[config.mk]
export PLATFORM = asap7
export DESIGN_NAME = pipeline_stall_controller
export DESIGN_NICKNAME = d
export VERILOG_FILES = /design/src/rtl/pipeline_ctrl_pkg.sv /design/src/rtl/pipeline_stall_controller_hazard_detect.sv /design/src/rtl/pipeline_stall_controller.sv
export SDC_FILE = /design/constraint.sdc
export NUM_CORES = 1
export LEC_CHECK = 0
export BUFFER_PORTS_ARGS = -buffer_cell BUFx2_ASAP7_75t_R
export CAP_MARGIN = 20
export CORE_AREA = 1.5 1.5 6.4 6.6
export CORNER = BC
export DETAILED_ROUTE_END_ITERATION = 7
export DIE_AREA = 0 0 7.9 8.1
export PLACE_DENSITY = 0.72
export SYNTH_ARGS = -nofsm -noshare
export SYNTH_HDL_FRONTEND = slang
export SYNTH_SLANG_ARGS = --single-unit
[constraint.sdc]
# times in ps, capacitances in fF
create_clock -name clk -period 170 [get_ports clk]
set_clock_uncertainty 15 [all_clocks]
set_input_delay 34 -clock clk [delete_from_list [all_inputs] [get_ports clk]]
set_output_delay 34 -clock clk [all_outputs]
set_load 10 [all_outputs]
[src/rtl/pipeline_ctrl_pkg.sv]
// pipeline_ctrl_pkg: shared definitions for the pipeline stall/flush controller.
//   - FSM state encoding (RUN / LOAD_STALL / MEM_WAIT / FLUSH)
//   - REG_ZERO constant ($zero never creates a dependency)
//   - default parameter values
//   - packed control word that carries the seven pipeline enables/flushes
package pipeline_ctrl_pkg;

  localparam logic [1:0] ST_RUN_ENC        = 2'd0;
  localparam logic [1:0] ST_LOAD_STALL_ENC = 2'd1;
  localparam logic [1:0] ST_MEM_WAIT_ENC   = 2'd2;
  localparam logic [1:0] ST_FLUSH_ENC      = 2'd3;

  typedef enum logic [1:0] {
    RUN        = ST_RUN_ENC,
    LOAD_STALL = ST_LOAD_STALL_ENC,
    MEM_WAIT   = ST_MEM_WAIT_ENC,
    FLUSH      = ST_FLUSH_ENC
  } ctrlState_t;

  localparam logic [4:0] REG_ZERO = 5'd0;

  localparam int DEF_LOAD_STALL_CYCLES = 1;
  localparam int DEF_FLUSH_CYCLES      = 1;
  localparam int DEF_MEM_TIMEOUT       = 255;

  typedef struct packed {
    logic pcWrite;
    logic ifidWrite;
    logic idexWrite;
    logic exmemWrite;
    logic hazMuxCon;
    logic ifidFlush;
    logic idexFlush;
  } ctrl_t;

  // Canonical control words, field order as in ctrl_t.
  localparam ctrl_t CTRL_IDLE      = 7'b1111000; // everything advances
  localparam ctrl_t CTRL_FREEZE    = 7'b0000000; // whole pipe held for DMem
  localparam ctrl_t CTRL_LOADUSE   = 7'b0011100; // hold PC + IF/ID, bubble into EX
  localparam ctrl_t CTRL_BRANCH    = 7'b1111011; // redirect, kill IF/ID and ID/EX
  localparam ctrl_t CTRL_FLUSHTAIL = 7'b1111010; // extra IF/ID kill cycles

endpackage

[src/rtl/pipeline_stall_controller_hazard_detect.sv]
// hazard_detect: purely combinational condition terms for the stall controller.
//   IDRegRs/IDRegRt : source regs of the instruction in ID
//   EXRegRt         : destination of the load in EX
//   EXMemRead       : EX instruction is a load
//   DMemReq/DMemReady : data-memory handshake
//   loadUse         : ID consumes the result of the load currently in EX
//   memWait         : MEM has an access in flight that is not completing
module hazard_detect
  import pipeline_ctrl_pkg::*;
(
  input  logic [4:0] IDRegRs,
  input  logic [4:0] IDRegRt,
  input  logic [4:0] EXRegRt,
  input  logic       EXMemRead,
  input  logic       DMemReq,
  input  logic       DMemReady,
  output logic       loadUse,
  output logic       memWait
);

  assign loadUse = EXMemRead && (EXRegRt != REG_ZERO) &&
                   ((EXRegRt == IDRegRs) || (EXRegRt == IDRegRt));
  assign memWait = DMemReq && !DMemReady;

endmodule

[src/rtl/pipeline_stall_controller.sv]
// pipeline_stall_controller: central stall/flush sequencer for the 5-stage pipe.
// Priority: DMem wait (freeze) > taken branch (flush) > load-use (bubble).
// Outputs are Mealy so a stall lands in the same cycle its cause appears.
// Ports:
//   clk, reset (async, active high)
//   IDRegRs, IDRegRt, EXRegRt, EXMemRead : load-use detection inputs
//   BranchTaken                          : branch resolved taken in EX
//   DMemReq, DMemReady                   : data-memory handshake
//   PCWrite, IFIDWrite, IDEXWrite, EXMEMWrite : pipeline register enables
//   HazMuxCon                            : zero ID control (bubble)
//   IFIDFlush, IDEXFlush                 : register clears
//   mem_timeout                          : sticky DMem watchdog flag
// Optional (macro STALL_PERF_CNT_EN): perf_clr input and 32-bit wrapping
//   counters perf_stall_cycles, perf_flushes, perf_mem_wait.
module pipeline_stall_controller
  import pipeline_ctrl_pkg::*;
#(
  parameter int LOAD_STALL_CYCLES = DEF_LOAD_STALL_CYCLES,
  parameter int FLUSH_CYCLES      = DEF_FLUSH_CYCLES,
  parameter int MEM_TIMEOUT       = DEF_MEM_TIMEOUT
)(
  input  logic        clk,
  input  logic        reset,
  input  logic [4:0]  IDRegRs,
  input  logic [4:0]  IDRegRt,
  input  logic [4:0]  EXRegRt,
  input  logic        EXMemRead,
  input  logic        BranchTaken,
  input  logic        DMemReq,
  input  logic        DMemReady,
  output logic        PCWrite,
  output logic        IFIDWrite,
  output logic        IDEXWrite,
  output logic        EXMEMWrite,
  output logic        HazMuxCon,
  output logic        IFIDFlush,
  output logic        IDEXFlush,
  output logic        mem_timeout
`ifdef STALL_PERF_CNT_EN
  ,
  input  logic        perf_clr,
  output logic [31:0] perf_stall_cycles,
  output logic [31:0] perf_flushes,
  output logic [31:0] perf_mem_wait
`endif
);

  // The cycle that enters a multi-cycle sequence is already its first cycle,
  // so the counter is loaded with N-1 and the last cycle is the one at cnt==1.
  localparam logic [3:0] LS_RELOAD = 4'(LOAD_STALL_CYCLES - 1);
  localparam logic [3:0] FL_RELOAD = 4'(FLUSH_CYCLES - 1);
  localparam logic [7:0] TO_MATCH  = 8'(MEM_TIMEOUT - 1);

  ctrlState_t state, nextState;
  logic [3:0] cnt, nextCnt;
  logic [7:0] wcnt;
  logic       loadUse, memWait, flushAccept;
  ctrl_t      ctrl;

  hazard_detect uHaz (
    .IDRegRs   (IDRegRs),
    .IDRegRt   (IDRegRt),
    .EXRegRt   (EXRegRt),
    .EXMemRead (EXMemRead),
    .DMemReq   (DMemReq),
    .DMemReady (DMemReady),
    .loadUse   (loadUse),
    .memWait   (memWait)
  );

  always_comb begin
    nextState   = state;
    nextCnt     = cnt;
    ctrl        = CTRL_IDLE;
    flushAccept = 1'b0;
    if (memWait) begin
      // Freeze everywhere; stall/flush counters hold until memory returns.
      ctrl = CTRL_FREEZE;
      if (state == RUN) nextState = MEM_WAIT;
    end else begin
      case (state)
        LOAD_STALL: begin
          ctrl = CTRL_LOADUSE;
          if (cnt <= 4'd1) begin
            nextState = RUN;
            nextCnt   = '0;
          end else begin
            nextCnt = cnt - 4'd1;
          end
        end
        FLUSH: begin
          // EX holds a bubble here, so branch/load-use inputs are stale.
          ctrl = CTRL_FLUSHTAIL;
          if (cnt <= 4'd1) begin
            nextState = RUN;
            nextCnt   = '0;
          end else begin
            nextCnt = cnt - 4'd1;
          end
        end
        default: begin
          // RUN, and the MEM_WAIT cycle where memory completes: evaluate the
          // current inputs as RUN would.
          nextState = RUN;
          nextCnt   = '0;
          if (BranchTaken) begin
            ctrl        = CTRL_BRANCH;
            flushAccept = 1'b1;
            if (FLUSH_CYCLES > 1) begin
              nextCnt   = FL_RELOAD;
              nextState = FLUSH;
            end
          end else if (loadUse) begin
            ctrl = CTRL_LOADUSE;
            if (LOAD_STALL_CYCLES > 1) begin
              nextCnt   = LS_RELOAD;
              nextState = LOAD_STALL;
            end
          end
        end
      endcase
    end
    // While reset is held the pipe sees plain run values, whatever the inputs.
    if (reset) begin
      ctrl        = CTRL_IDLE;
      flushAccept = 1'b0;
    end
  end

  always_ff @(posedge clk or posedge reset) begin
    if (reset) begin
      state <= RUN;
      cnt   <= '0;
    end else begin
      state <= nextState;
      cnt   <= nextCnt;
    end
  end

  // Watchdog: wcnt counts consecutive wait cycles already elapsed, so the
  // flag sets at the end of wait cycle number MEM_TIMEOUT.
  always_ff @(posedge clk or posedge reset) begin
    if (reset) begin
      wcnt        <= '0;
      mem_timeout <= 1'b0;
    end else begin
      if (!memWait)              wcnt <= '0;
      else if (wcnt != 8'hFF)    wcnt <= wcnt + 8'd1;
      if (memWait && (wcnt == TO_MATCH)) mem_timeout <= 1'b1;
    end
  end

  assign PCWrite    = ctrl.pcWrite;
  assign IFIDWrite  = ctrl.ifidWrite;
  assign IDEXWrite  = ctrl.idexWrite;
  assign EXMEMWrite = ctrl.exmemWrite;
  assign HazMuxCon  = ctrl.hazMuxCon;
  assign IFIDFlush  = ctrl.ifidFlush;
  assign IDEXFlush  = ctrl.idexFlush;

`ifdef STALL_PERF_CNT_EN
  logic perfClrQ;
  logic perfClrRise;

  assign perfClrRise = perf_clr && !perfClrQ;

  always_ff @(posedge clk or posedge reset) begin
    if (reset) begin
      perfClrQ          <= 1'b0;
      perf_stall_cycles <= '0;
      perf_flushes      <= '0;
      perf_mem_wait     <= '0;
    end else begin
      perfClrQ <= perf_clr;
      if (perfClrRise) begin
        perf_stall_cycles <= '0;
        perf_flushes      <= '0;
        perf_mem_wait     <= '0;
      end else begin
        if (!ctrl.pcWrite)     perf_stall_cycles <= perf_stall_cycles + 32'd1;
        if (flushAccept)       perf_flushes      <= perf_flushes + 32'd1;
        if (state == MEM_WAIT) perf_mem_wait     <= perf_mem_wait + 32'd1;
      end
    end
  end
`endif

endmodule

# Word-level counts from Yosys, hierarchy flattened

Cells that the tools add are included.

Flip-flop bits (word level): 15
Input port bits: 21
Output and inout port bits: 8

$add $sub $neg: 2
Magnitude comparators: 1
Equal/unequal tests: 9
Mux-type cells: 13
Reduce and logical (&&, ||, !) cells: 10

Operators with widths:

| kind                                                            | number |
|---|---|
| two-way mux 7 bit                                               | 4 |
| two-way mux 8 bit                                               | 2 |
| case mux 7 bit (2 select lines)                                 | 1 |
| == test 5 bit                                                   | 2 |
| adder 8 x 1 -> 8 bit (second input constant)                    | 1 |
| == test 8 bit (second input constant)                           | 1 |
| two-way mux 2 bit                                               | 4 |
| two-way mux 4 bit                                               | 2 |
| inequality test 8 bit (second input constant)                   | 1 |
| nonzero test 5 bit                                              | 1 |
| less-or-equal comparator 4 x 1 -> 1 bit (second input constant) | 1 |
| logical AND 1 bit                                               | 4 |
| inequality test 2 x 1 -> 1 bit (second input constant)          | 2 |
| subtractor 4 x 1 -> 4 bit (second input constant)               | 1 |
| inequality test 3 x 1 -> 1 bit (second input constant)          | 1 |
| == test 2 x 1 -> 1 bit (second input constant)                  | 1 |
| == test 2 bit (second input constant)                           | 1 |
| logical NOT 2 bit                                               | 1 |
| AND reduction 2 bit                                             | 1 |
| OR reduction 2 bit                                              | 1 |
| logical NOT 1 bit                                               | 1 |
| logical OR 1 bit                                                | 1 |

# Logic depth before layout (Yosys ltp)

Gate-level depths: netlist (run 1).

Depth after elaboration: 8
Mapped depth: 6
Gate-level depth less buffers: 4

# Modules after synthesis

Synthesis (run 1) repeated with hierarchy kept, for this count alone.

Cell total of the unflattened synthesis: 71
Area total of the unflattened synthesis: 9.725 µm²

By module, submodules not included:

| module                    | times used | cells each | area an instance (µm²) | sequential area each (µm²) |
|---|---|---|---|---|
| pipeline_stall_controller | 1          | 55         | 7.523                  | 3.412 |
| hazard_detect             | 1          | 16         | 2.202                  | 0.000 |

# Worst setup path before layout (run 1)

OpenSTA, ideal clock, no wires.

Kind: input-to-output
Start point: input port reset
End point: output port PCWrite
Data arrival time: 180.0 ps
Required time: 121.0 ps
Path slack: -59.0 ps
Stages on the path: 4
Cell sequence: INVx1 NAND2x1 AND2x2 BUFx2

Longest elaborated chain between the ends: 1

Ends and longest elaborated chain:

| element            | RTL line                         | source |
|---|---|---|
| start: declaration | pipeline_stall_controller.sv:23  | `input logic reset,` |
| two-way mux 7 bit  | pipeline_stall_controller.sv:124 | `if (reset) begin` |
| end: declaration   | pipeline_stall_controller.sv:31  | `output logic PCWrite,` |

No other way between the ends.

# Final worst setup path (run 1)

Start point: input port EXRegRt[1]
End point: output port IFIDWrite

Longest elaborated chain between the ends: 8
Elaborated cells on any way between the ends: 11
Those cells by class: eq/ne: 2; mux: 5; reduce/logical: 4

Ends and longest elaborated chain:

| element                                               | RTL line                                                                                     | source |
|---|---|---|
| start: declaration                                    | pipeline_stall_controller.sv:26                                                              | `input logic [4:0] EXRegRt,` |
| == test 5 bit or nonzero test 5 bit (tied branches)   | pipeline_stall_controller_hazard_detect.sv:22, pipeline_stall_controller_hazard_detect.sv:21 |  |
| logical OR 1 bit or logical AND 1 bit (tied branches) | pipeline_stall_controller_hazard_detect.sv:22, pipeline_stall_controller_hazard_detect.sv:21 |  |
| logical AND 1 bit (*)                                 | pipeline_stall_controller_hazard_detect.sv:21                                                | `assign loadUse = EXMemRead && (EXRegRt != REG_ZERO) &&` |
| two-way mux 7 bit (*)                                 | pipeline_stall_controller.sv:113                                                             | `end else if (loadUse) begin` |
| two-way mux 7 bit (*)                                 | pipeline_stall_controller.sv:106                                                             | `if (BranchTaken) begin` |
| case mux 7 bit (2 select lines) (*)                   | pipeline_stall_controller.sv:81                                                              | `case (state)` |
| two-way mux 7 bit (*)                                 | pipeline_stall_controller.sv:76                                                              | `if (memWait) begin` |
| two-way mux 7 bit (*)                                 | pipeline_stall_controller.sv:124                                                             |  |
| end: declaration                                      | pipeline_stall_controller.sv:32                                                              | `output logic IFIDWrite,` |

Every way passes the cells marked *; elsewhere a longest branch is shown, timed or not.

==> results of run 1 <==
-- worst max-delay path, delay by kind of cell --
family                 cells  cell delay, ps
AND/OR/NAND/NOR            2              48
buffers and inverters      2              25
AO/OA/AOI/OAI              1              11
XOR/XNOR                   1              20
-- cell type report --
type                    instances  area (um^2)  area share
tie cells                       9        0.394      0.0245
well taps                      36         1.05      0.0653
flip-flops and latches          9         3.41       0.212
inverters                       4        0.190      0.0118
clock buffers                   4        0.292      0.0181
multi-input cells              51         6.18       0.384
repair buffers                 40         4.56       0.284
-- metrics by stage --
stage	setup TNS, ps	utilization	instance area, um^2
after floorplan	-22.4	-	10.6
after global placement	-86.9	0.599	14.1
after detailed placement	-89.1	0.599	14.1
after CTS	-52.0	0.675	15.9
after global routing	-63.2	0.681	16.1
final	-56.6	0.681	16.1
-- report_power, final --
group / leakage (nW) / switching (mW) / internal (mW)
Sequential: 0.905 / 0.000461 / 0.0456
Clock: 0.174 / 0.0271 / 0.0311
Combinational: 9.71 / 0.0317 / 0.0435
-- registers in the layout (all words and copies together) (netlist names) --
| register | cells |
|---|---|
| wcnt | 8 |
| mem_timeout | 1 |
-- routing by layer --
metal | vias up | track usage | routed length (um)
M5 | 0 | 0.0359 | 21
M6 | 0 | 0 | 0
M3 | 51 | 0.0942 | 130
M2 | 434 | 0.0848 | 75
M4 | 22 | 0.0133 | 16
M1 | 323 | - | -
M7 | - | 0 | 0
-- timing repair --
item                       CTS  global route
setup endpoints to repair    5             3
gates resized for setup     39             6
pin swaps                   12             9
setup buffers                0             0
-- final timing paths --
path,endpoint,slack (ps),depth (start not counted),start
hold reg to reg,mem_timeout,31,2,mem_timeout
setup / recovery,IFIDWrite,-21,6,EXRegRt[1]
hold / removal,wcnt[4],1,3,reset
setup reg to reg,wcnt[6],7,4,wcnt[2]
min in group clk,wcnt[7],10,3,DMemReq
max in group asynchronous,wcnt[2],105,4,reset
-- kinds of logic (layout without fill, tap and decap cells) --
| family | Yosys count | in the layout | share of synthesized area |
|---|---|---|---|
| XOR/XNOR | 10 | 10 | 0.164 |
| AND/OR/NAND/NOR | 32 | 32 | 0.311 |
| buffers and inverters | 9 | 48 | 0.0700 |
| other | 1 | 9 | 0.00447 |
| AO/OA/AOI/OAI | 9 | 9 | 0.101 |
| flip-flops | 9 | 9 | 0.349 |
-- cell usage in the layout (no fill, tap or decap), types with 2 or more instances in the layout --
| cell | count |
|---|---|
| OR4x1 | 2 |
| OA21x2 | 2 |
| INVx1 | 3 |
| BUFx2 | 15 |
| OR3x1 | 5 |
| XNOR2x2 | 10 |
| NOR2x1 | 5 |
| NAND2x1 | 4 |
| AND2x4 | 2 |
| OAI21x1 | 4 |
| BUFx6f | 5 |
| BUFx4f | 2 |
| TIEHIx1 | 9 |
| AND5x2 | 2 |
| AND3x1 | 3 |
| BUFx3 | 17 |
| OA211x2 | 2 |
| BUFx12f | 5 |
| DFFASRHQNx1 | 9 |
| AND3x2 | 3 |
==> results.tsv, run 1 <==
stage	metric	value	unit
cts	cts_tree	built	
job	maxCapViolations	0	
setup_path	crit_path_frequent_cell	BUFx12f	
route	vias	830	
cts	ctsHoldBuffers	0	
synth	synth_cell_type_count	23	
global_route	grt_usage	0.0466	
synth	synthCells	70	
final_layout	antenna_cells	0	
place	place_inst	149	
run_status	violations	setup timing	
final_layout	fillers	134	
synth	async_reset_ff_frac	1.00	
setup_path	end_kind	output pin	
setup_path	cp-start-kind	primary input	
cts	clk_latency	28	ps
synth	netlist_area	9.78	um^2
route	vias_per_cell	5.42	
die	fp.dieW	7.90	um
synth	ys_ff_latch	9	
power_and_ir_drop	ir_drop	0.00444	V
setup_path	path_max_fanout	3	
synth	yosysWarningCount	1	
global_route	grt_pass1_wl	382	um
min_path	hold_path.class	primary input to async pin	
final_layout	drive_gt1_frac	0.598	
place	port_buffers	28	
synth	synth_top_cell_area_share	0.349	
sta	holdWs	1.50	ps
sta	period_share	1.12	
route	drcViolationCount	0	
sta	finalHoldViolations	0	
global_route	grt_max_degree	9	
sta	slew_viol_final	0	
place	gp_congestion	0.462	
power_and_ir_drop	powerDensity	11200	nW/um^2
final_layout	areaGrowthSynthToFinish	64.4	%
route	ant_nets	0	
die	die_area	64.0	um^2
setup_path	critPathKind	primary input to output pin	
cts	htreeDepth	1	
die	core_area	23.6	um^2
die	die_y	8.10	um
route	first_pass_iters	2	
place	preCtsSetupSlack	-31.3	ps
run_status	outcome	finished, violations left	
synth	avgSynthCellArea	0.140	um^2
die	num_rows	18	
setup_path	max_stage_delay	29	ps
sta	final.setup.worst_slack	-20.9	ps
synth	ys.flop_type	DFFASRHQNx1	
route	wirelength	243	um
global_route	gr-total-overflow	0	
cts	clk_pin_slew_worst_paths	13	ps
synth	ys_seq_area_frac	0.349	
sta	max_freq	5240	MHz
synth	yosysTopAreaCell	DFFASRHQNx1	
place	dp_hpwl	196	um
sta	rsz0062_at_grt	true	
setup_path	crit_required	121	ps
power_and_ir_drop	p_leak	10.8	nW
die	io_pins	29	
route	wl_per_cell	1.59	um
setup_path	cp_data_arrival_time	142	ps
sta	period_minus_slack	191	ps
sta	slew_headroom	0.889	
sta	worst_slew_pin_slew	35.4	ps
synth	ys_top_cells_by_area	DFFASRHQNx1, XNOR2x2, OAI21x1, NAND2x1, NOR2x1	
final_layout	fin_cells	153	
cts	clock_sinks	9	
synth	synth_common_cells	XNOR2x2, DFFASRHQNx1, NAND2x1, NOR2x1, OR3x1	
power_and_ir_drop	total_power	179	uW
setup_path	crit_chain	BUFx12f -> XNOR2x2 -> AND5x2 -> OAI21x1 -> AND2x4 -> BUFx12f	
route	drt-initial-drc-count	9	
final_layout	final_nets	139	
synth	synth_most_common_cell	XNOR2x2	
cts	root_buffer	BUFx2	
global_route	grt_pass1_vias	841	
sta	setup_viol	3	
cts	cts_buffer_depth	2	
setup_path	crit_path_top_delay_cell	AND5x2	
die	initial_core_util	0.414	
cts	cts_made_buffers	3	
(Power assumes the default switching activity.)
==> inputs of run 2 (changes only) <==
--- a/config.mk
+++ b/config.mk
@@ -7,10 +7,10 @@
 export LEC_CHECK = 0
 export BUFFER_PORTS_ARGS = -buffer_cell BUFx2_ASAP7_75t_R
 export CAP_MARGIN = 20
-export CORE_AREA = 1.5 1.5 6.4 6.6
+export CORE_AREA = 3 3 7.9 8.1
 export CORNER = BC
 export DETAILED_ROUTE_END_ITERATION = 7
-export DIE_AREA = 0 0 7.9 8.1
+export DIE_AREA = 0 0 10.9 11.1
 export PLACE_DENSITY = 0.72
 export SYNTH_ARGS = -nofsm -noshare
 export SYNTH_HDL_FRONTEND = slang
==> run 2 against run 1 <==
  * The flow still finishes with violations (setup timing)
  * Clock power rose by 59%
  * Non-clock buffer count up 2
  * Wire length rose by 14%
  * Utilization down 0.25 points
  * Combinational power decreased by 2.9%
  * Worst hold slack better by 7.5 ps
  * Via count shrank 4.3%
  * Critical endpoint is now PCWrite
  * Largest power group is now clock
==> results.tsv, run 2 (synthesized netlist as in run 1, its figures left out) <==
stage	metric	value	unit
run_status	outcome	finished, violations left	
run_status	violations	setup timing	
power_and_ir_drop	powerDensity	13200	nW/um^2
final_layout	layout_common_cells	BUFx3, BUFx2, XNOR2x2	
cts	clock_sinks	9	
place	gp_congestion	0.469	
die	die_y	11.1	um
sta	slew_headroom	0.889	
cts	cts_made_buffers	3	
setup_path	critPathLaunch	EXRegRt[0]	
route	wl_per_cell	1.79	um
die	num_rows	18	
die	initial_core_util	0.414	
power_and_ir_drop	total_power	211	uW
sta	finalHoldViolations	0	
cts	htreeDepth	1	
cts	cts_tree	built	
final_layout	final_common_cell	BUFx3	
min_path	hold_path.class	primary input to flip-flop	
final_layout	top_regs	wcnt: 8 flops, mem_timeout: 1 flops	
route	wl_m3	111	um
final_layout	final_nets	141	
sta	setup_viol	3	
die	io_pins	29	
final_layout	antenna_cells	0	
route	wirelength	277	um
cts	clk_latency	29	ps
die	die_area	121	um^2
final_layout	areaGrowthSynthToFinish	63.8	%
final_layout	fin_cells	155	
sta	slew_viol_final	0	
setup_path	crit_end	PCWrite	
setup_path	cp-start-kind	primary input	
route	ant_nets	0	
route	drcViolationCount	0	
place	dp_hpwl	234	um
route	m4_wirelength	32	um
cts	cts_setup_buffers	0	
cts	clk_pin_slew_worst_paths	14	ps
global_route	grt_max_degree	9	
route	vias	794	
global_route	grt_pass1_wl	431	um
route	drt-initial-drc-count	11	
final_layout	largest_register_ffs	8	
sta	period_minus_slack	190	ps
cts	cts_buffer_depth	2	
setup_path	timing.rr.end	wcnt[5]	
setup_path	cp_data_arrival_time	141	ps
place	port_buffers	28	
setup_path	crit_required	121	ps
setup_path	critPathKind	primary input to output pin	
setup_path	rrSetupSlack	7	ps
sta	final.setup.worst_slack	-19.9	ps
power_and_ir_drop	p_leak	10.7	nW
sta	period_share	1.12	
sta	worst_slew_pin_slew	35.4	ps
global_route	grt_pass1_vias	863	
sta	tns	-54.1	ps
route	vias_per_cell	5.12	
setup_path	path_max_fanout	3	
die	fp.dieW	10.9	um
die	core_area	23.6	um^2
job	maxCapViolations	0	
final_layout	largest_register	wcnt	
global_route	gr-total-overflow	0	
final_layout	drive_gt1_frac	0.605	
sta	max_freq	5270	MHz
place	place_inst	149	
final_layout	finalCoreUtilization	0.678	
cts	root_buffer	BUFx2	
global_route	grt_usage	0.0285	
setup_path	end_kind	output pin	
setup_path	r2r_cells	4	
place	preCtsSetupSlack	-32.1	ps
route	wl_m2	81	um
setup_path	r2r_start	wcnt[2]	
power_and_ir_drop	ir_drop	0.00654	V
route	first_pass_iters	2	
sta	rsz0062_at_grt	true	
[run 2: cell types whose count changed in the layout (fill, tap and decap cells not counted)]
cell     delta
BUFx3       +1
BUFx2       +2
BUFx12f     -2
BUFx12      +1
[run 2: repair_timing]
item,in CTS,in global routing
pin swaps,11,6
hold endpoints to repair,2,0
cloned,0,0
hold buffers,2,0
setup endpoints to repair,5,3
gates resized for setup,35,3
[run 2: report_power, final]
part	leakage (nW)	internal, mW	switching [mW]
sequential	0.905	0.0455	0.000447
clock	0.359	0.0629	0.0295
combinational	9.39	0.0411	0.0319
total	10.7	0.150	0.0619
[run 2: layout make-up]
type,count,area (um^2)
repair buffers,42,4.34
inverters,4,0.190
multi-input cells,51,6.18
flip-flops and latches,9,3.41
clock buffers,4,0.452
tie cells,9,0.394
well taps,36,1.05
fillers,126,7.60
[run 2: worst min-delay path by stage]
stage                 from     endpoint  slack [ps]  depth (start not counted)
2_1_floorplan        reset  mem_timeout          17                          1
3_3_place_gp   mem_timeout  mem_timeout          31                          2
3_5_place_dp   mem_timeout  mem_timeout          32                          2
4_1_cts            DMemReq      wcnt[7]           9                          3
5_1_grt            DMemReq      wcnt[7]           9                          3
6_report           DMemReq      wcnt[7]           9                          3
[run 2: worst max-delay path: stages]
cell and delay (ps):
BUFx12f 10, XNOR2x2 20, AND5x2 29, OAI21x1 11, AND2x4 19, BUFx12f 15
[run 2: per-stage QoR]
| step | hold WS, ps | area (um^2) |
|---|---|---|
| 2_1_floorplan | 16.6 | 10.6 |
| 3_5_place_dp | 32.0 | 14.1 |
| 3_3_place_gp | 31.2 | 14.1 |
| 5_1_grt | 9.09 | 16.0 |
| 6_report | 9.01 | 16.0 |
| 4_1_cts | 8.66 | 16.0 |
[run 2: per-layer routing]
layer / vias up / part of all wire / global-route usage
M3: 43 / 0.40 / 0.0453
M2: 405 / 0.29 / 0.0437
M7: - / 0 / 0
M1: 327 / - / -
M4: 19 / 0.12 / 0.0188
M5: 0 / 0.19 / 0.0367
M6: 0 / 0 / 0
==> inputs of run 3 (changes only) <==
--- a/config.mk
+++ b/config.mk
@@ -5,6 +5,7 @@
 export SDC_FILE = /design/constraint.sdc
 export NUM_CORES = 1
 export LEC_CHECK = 0
+export ABC_AREA = 0
 export BUFFER_PORTS_ARGS = -buffer_cell BUFx2_ASAP7_75t_R
 export CAP_MARGIN = 20
 export CORE_AREA = 3 3 7.9 8.1
@@ -12,6 +13,7 @@
 export DETAILED_ROUTE_END_ITERATION = 7
 export DIE_AREA = 0 0 10.9 11.1
 export PLACE_DENSITY = 0.72
+export SETUP_SLACK_MARGIN = 30.0
 export SYNTH_ARGS = -nofsm -noshare
 export SYNTH_HDL_FRONTEND = slang
 export SYNTH_SLANG_ARGS = --single-unit
==> run 3 against run 2 <==
  * The flow still finishes with violations (setup timing)
  * Worst hold slack improved by 2.2 ps
  * Global-route usage barely moved
  * Sequential power barely moved
  * Design area rose by 19%
  * Total power fell by 5.2%
  * Fmax barely moved
  * Combinational power rose by 31%
  * Setup slack got worse by 0.055 ps
  * Clock-buffer cell count did not move
  * Utilization rose by 13 points
  * Cell count rose by 7.1%
  * Critical path type unchanged
==> results.tsv, run 3 (synthesized netlist as in run 1, its figures left out) <==
stage	metric	value	unit
run_status	outcome	finished, violations left	
run_status	violations	setup timing	
setup_path	r2r_cells	4	
setup_path	path_max_fanout	3	
final_layout	top_regs	wcnt: 8 flops, mem_timeout: 1 flops	
die	num_rows	18	
sta	tns	-54.5	ps
sta	finalHoldViolations	0	
final_layout	regArea	3.41	um^2
die	core_area	23.6	um^2
min_path	hold_path.class	primary input to async pin	
setup_path	critPathKind	primary input to output pin	
die	die_area	121	um^2
place	port_buffers	28	
cts	cts_made_buffers	3	
setup_path	r2r_start	wcnt[2]	
sta	period_minus_slack	190	ps
cts	clock_sinks	9	
place	placed_area	14.6	um^2
global_route	grt_pass1_vias	899	
final_layout	areaGrowthSynthToFinish	94.6	%
setup_path	max_stage_delay	29	ps
route	vias_per_cell	5.45	
setup_path	crit_path_top_delay_cell	AND5x2	
job	maxCapViolations	0	
die	die_y	11.1	um
route	wl_per_cell	1.85	um
route	drt-initial-drc-count	0	
final_layout	layout_common_cells	BUFx3, BUFx6f, XNOR2x2, BUFx12f	
setup_path	rrSetupSlack	8	ps
sta	max_freq	5260	MHz
final_layout	antenna_cells	0	
setup_path	crit_chain	BUFx12f -> XNOR2x2 -> AND5x2 -> OAI21x1 -> AND2x4 -> BUFx12f	
cts	ctsHoldBuffers	0	
global_route	grt_max_degree	10	
place	place_inst	151	
final_layout	drive_gt1_frac	0.677	
sta	worst_slew_pin_slew	26.7	ps
place	dp_hpwl	238	um
final_layout	multi_input_area	6.46	um^2
global_route	grt_usage	0.0282	
setup_path	crit_end	PCWrite	
final_layout	final_cell_area	19.0	um^2
sta	setup_viol	3	
final_layout	fillers	102	
route	first_pass_iters	1	
setup_path	end_kind	output pin	
global_route	gr-total-overflow	0	
power_and_ir_drop	total_power	200	uW
setup_path	timing.rr.end	wcnt[6]	
cts	cts_tree	built	
final_layout	final_nets	152	
route	wirelength	307	um
cts	htreeDepth	1	
setup_path	cp_data_arrival_time	141	ps
final_layout	largest_register_ffs	8	
setup_path	crit_path_frequent_cell	BUFx12f	
route	vias	905	
sta	slew_viol_final	0	
route	m4_wirelength	37	um
setup_path	critPathLaunch	EXRegRt[3]	
route	ant_nets	0	
cts	root_buffer	BUFx2	
power_and_ir_drop	ir_drop	0.00410	V
final_layout	fin_cells	166	
die	io_pins	29	
route	wl_m2	84	um
route	drcViolationCount	0	
sta	period_share	1.12	
setup_path	crit_required	121	ps
cts	clk_pin_slew_worst_paths	13	ps
global_route	grt_pass1_wl	434	um
cts	clk_latency	28	ps
power_and_ir_drop	powerDensity	10500	nW/um^2
die	initial_core_util	0.414	
die	fp.dieW	10.9	um
power_and_ir_drop	p_leak	14.7	nW
cts	cts_buffer_depth	2	
sta	final.setup.worst_slack	-19.9	ps
sta	rsz0062_at_grt	true	
route	wl_m3	141	um
sta	slew_headroom	0.916	
place	gp_congestion	0.464	
final_layout	final_common_cell	BUFx3	
final_layout	largest_register	wcnt	
sta	holdWs	11.3	ps
setup_path	cp-start-kind	primary input	
-- run 3: worst max-delay path, delay by kind of cell --
kind / cells / cell delay, ps
and+or+nand+nor: 2 / 48
buffers and inverters: 2 / 25
xor gates and xnor gates: 1 / 20
AOI/OAI and AO/OA: 1 / 10
-- run 3: how the worst min path moves through the flow --
stage | to | slack, ps | cells past startpoint
floorplan | mem_timeout | 10 | 1
global placement | mem_timeout | 32 | 2
detailed placement | mem_timeout | 32 | 2
CTS | wcnt[2] | 14 | 4
global route | wcnt[3] | 11 | 4
finish | wcnt[2] | 11 | 4
-- run 3: final cells by class --
class                      count  area share
clock buffer                   4      0.0153
inverter                       4      0.0176
multi-input combinational     51       0.339
sequential                     9       0.179
tap                           36      0.0551
tie                            9      0.0207
timing repair buffer          53       0.373
-- run 3: power by group --
part	internal [mW]	leakage, nW	switching (mW)
Sequential	0.0456	0.905	0.000449
Combinational	0.0594	13.6	0.0362
Clock	0.0311	0.174	0.0277
Total	0.136	14.7	0.0643
-- run 3: routing by layer --
layer	vias to the layer above	track usage	part of all wire
M7	-	0	0
M6	0	0	0
M5	0	0.0314	0.14
M4	20	0.0153	0.12
M3	66	0.0501	0.46
M2	470	0.0443	0.27
M1	349	-	-
-- run 3: per-stage QoR --
step / setup WS [ps] / utilization
CTS: -19.8 / 0.765
floorplan: -14.7 / -
detailed placement: -32.6 / 0.619
global route: -22.5 / 0.806
finish: -19.9 / 0.806
global placement: -31.4 / 0.619
-- run 3: timing repair --
action,4_1_cts,5_1_grt
setup buffers,5,6
setup endpoints to repair,16,16
pin swaps,19,13
resized for setup,72,10
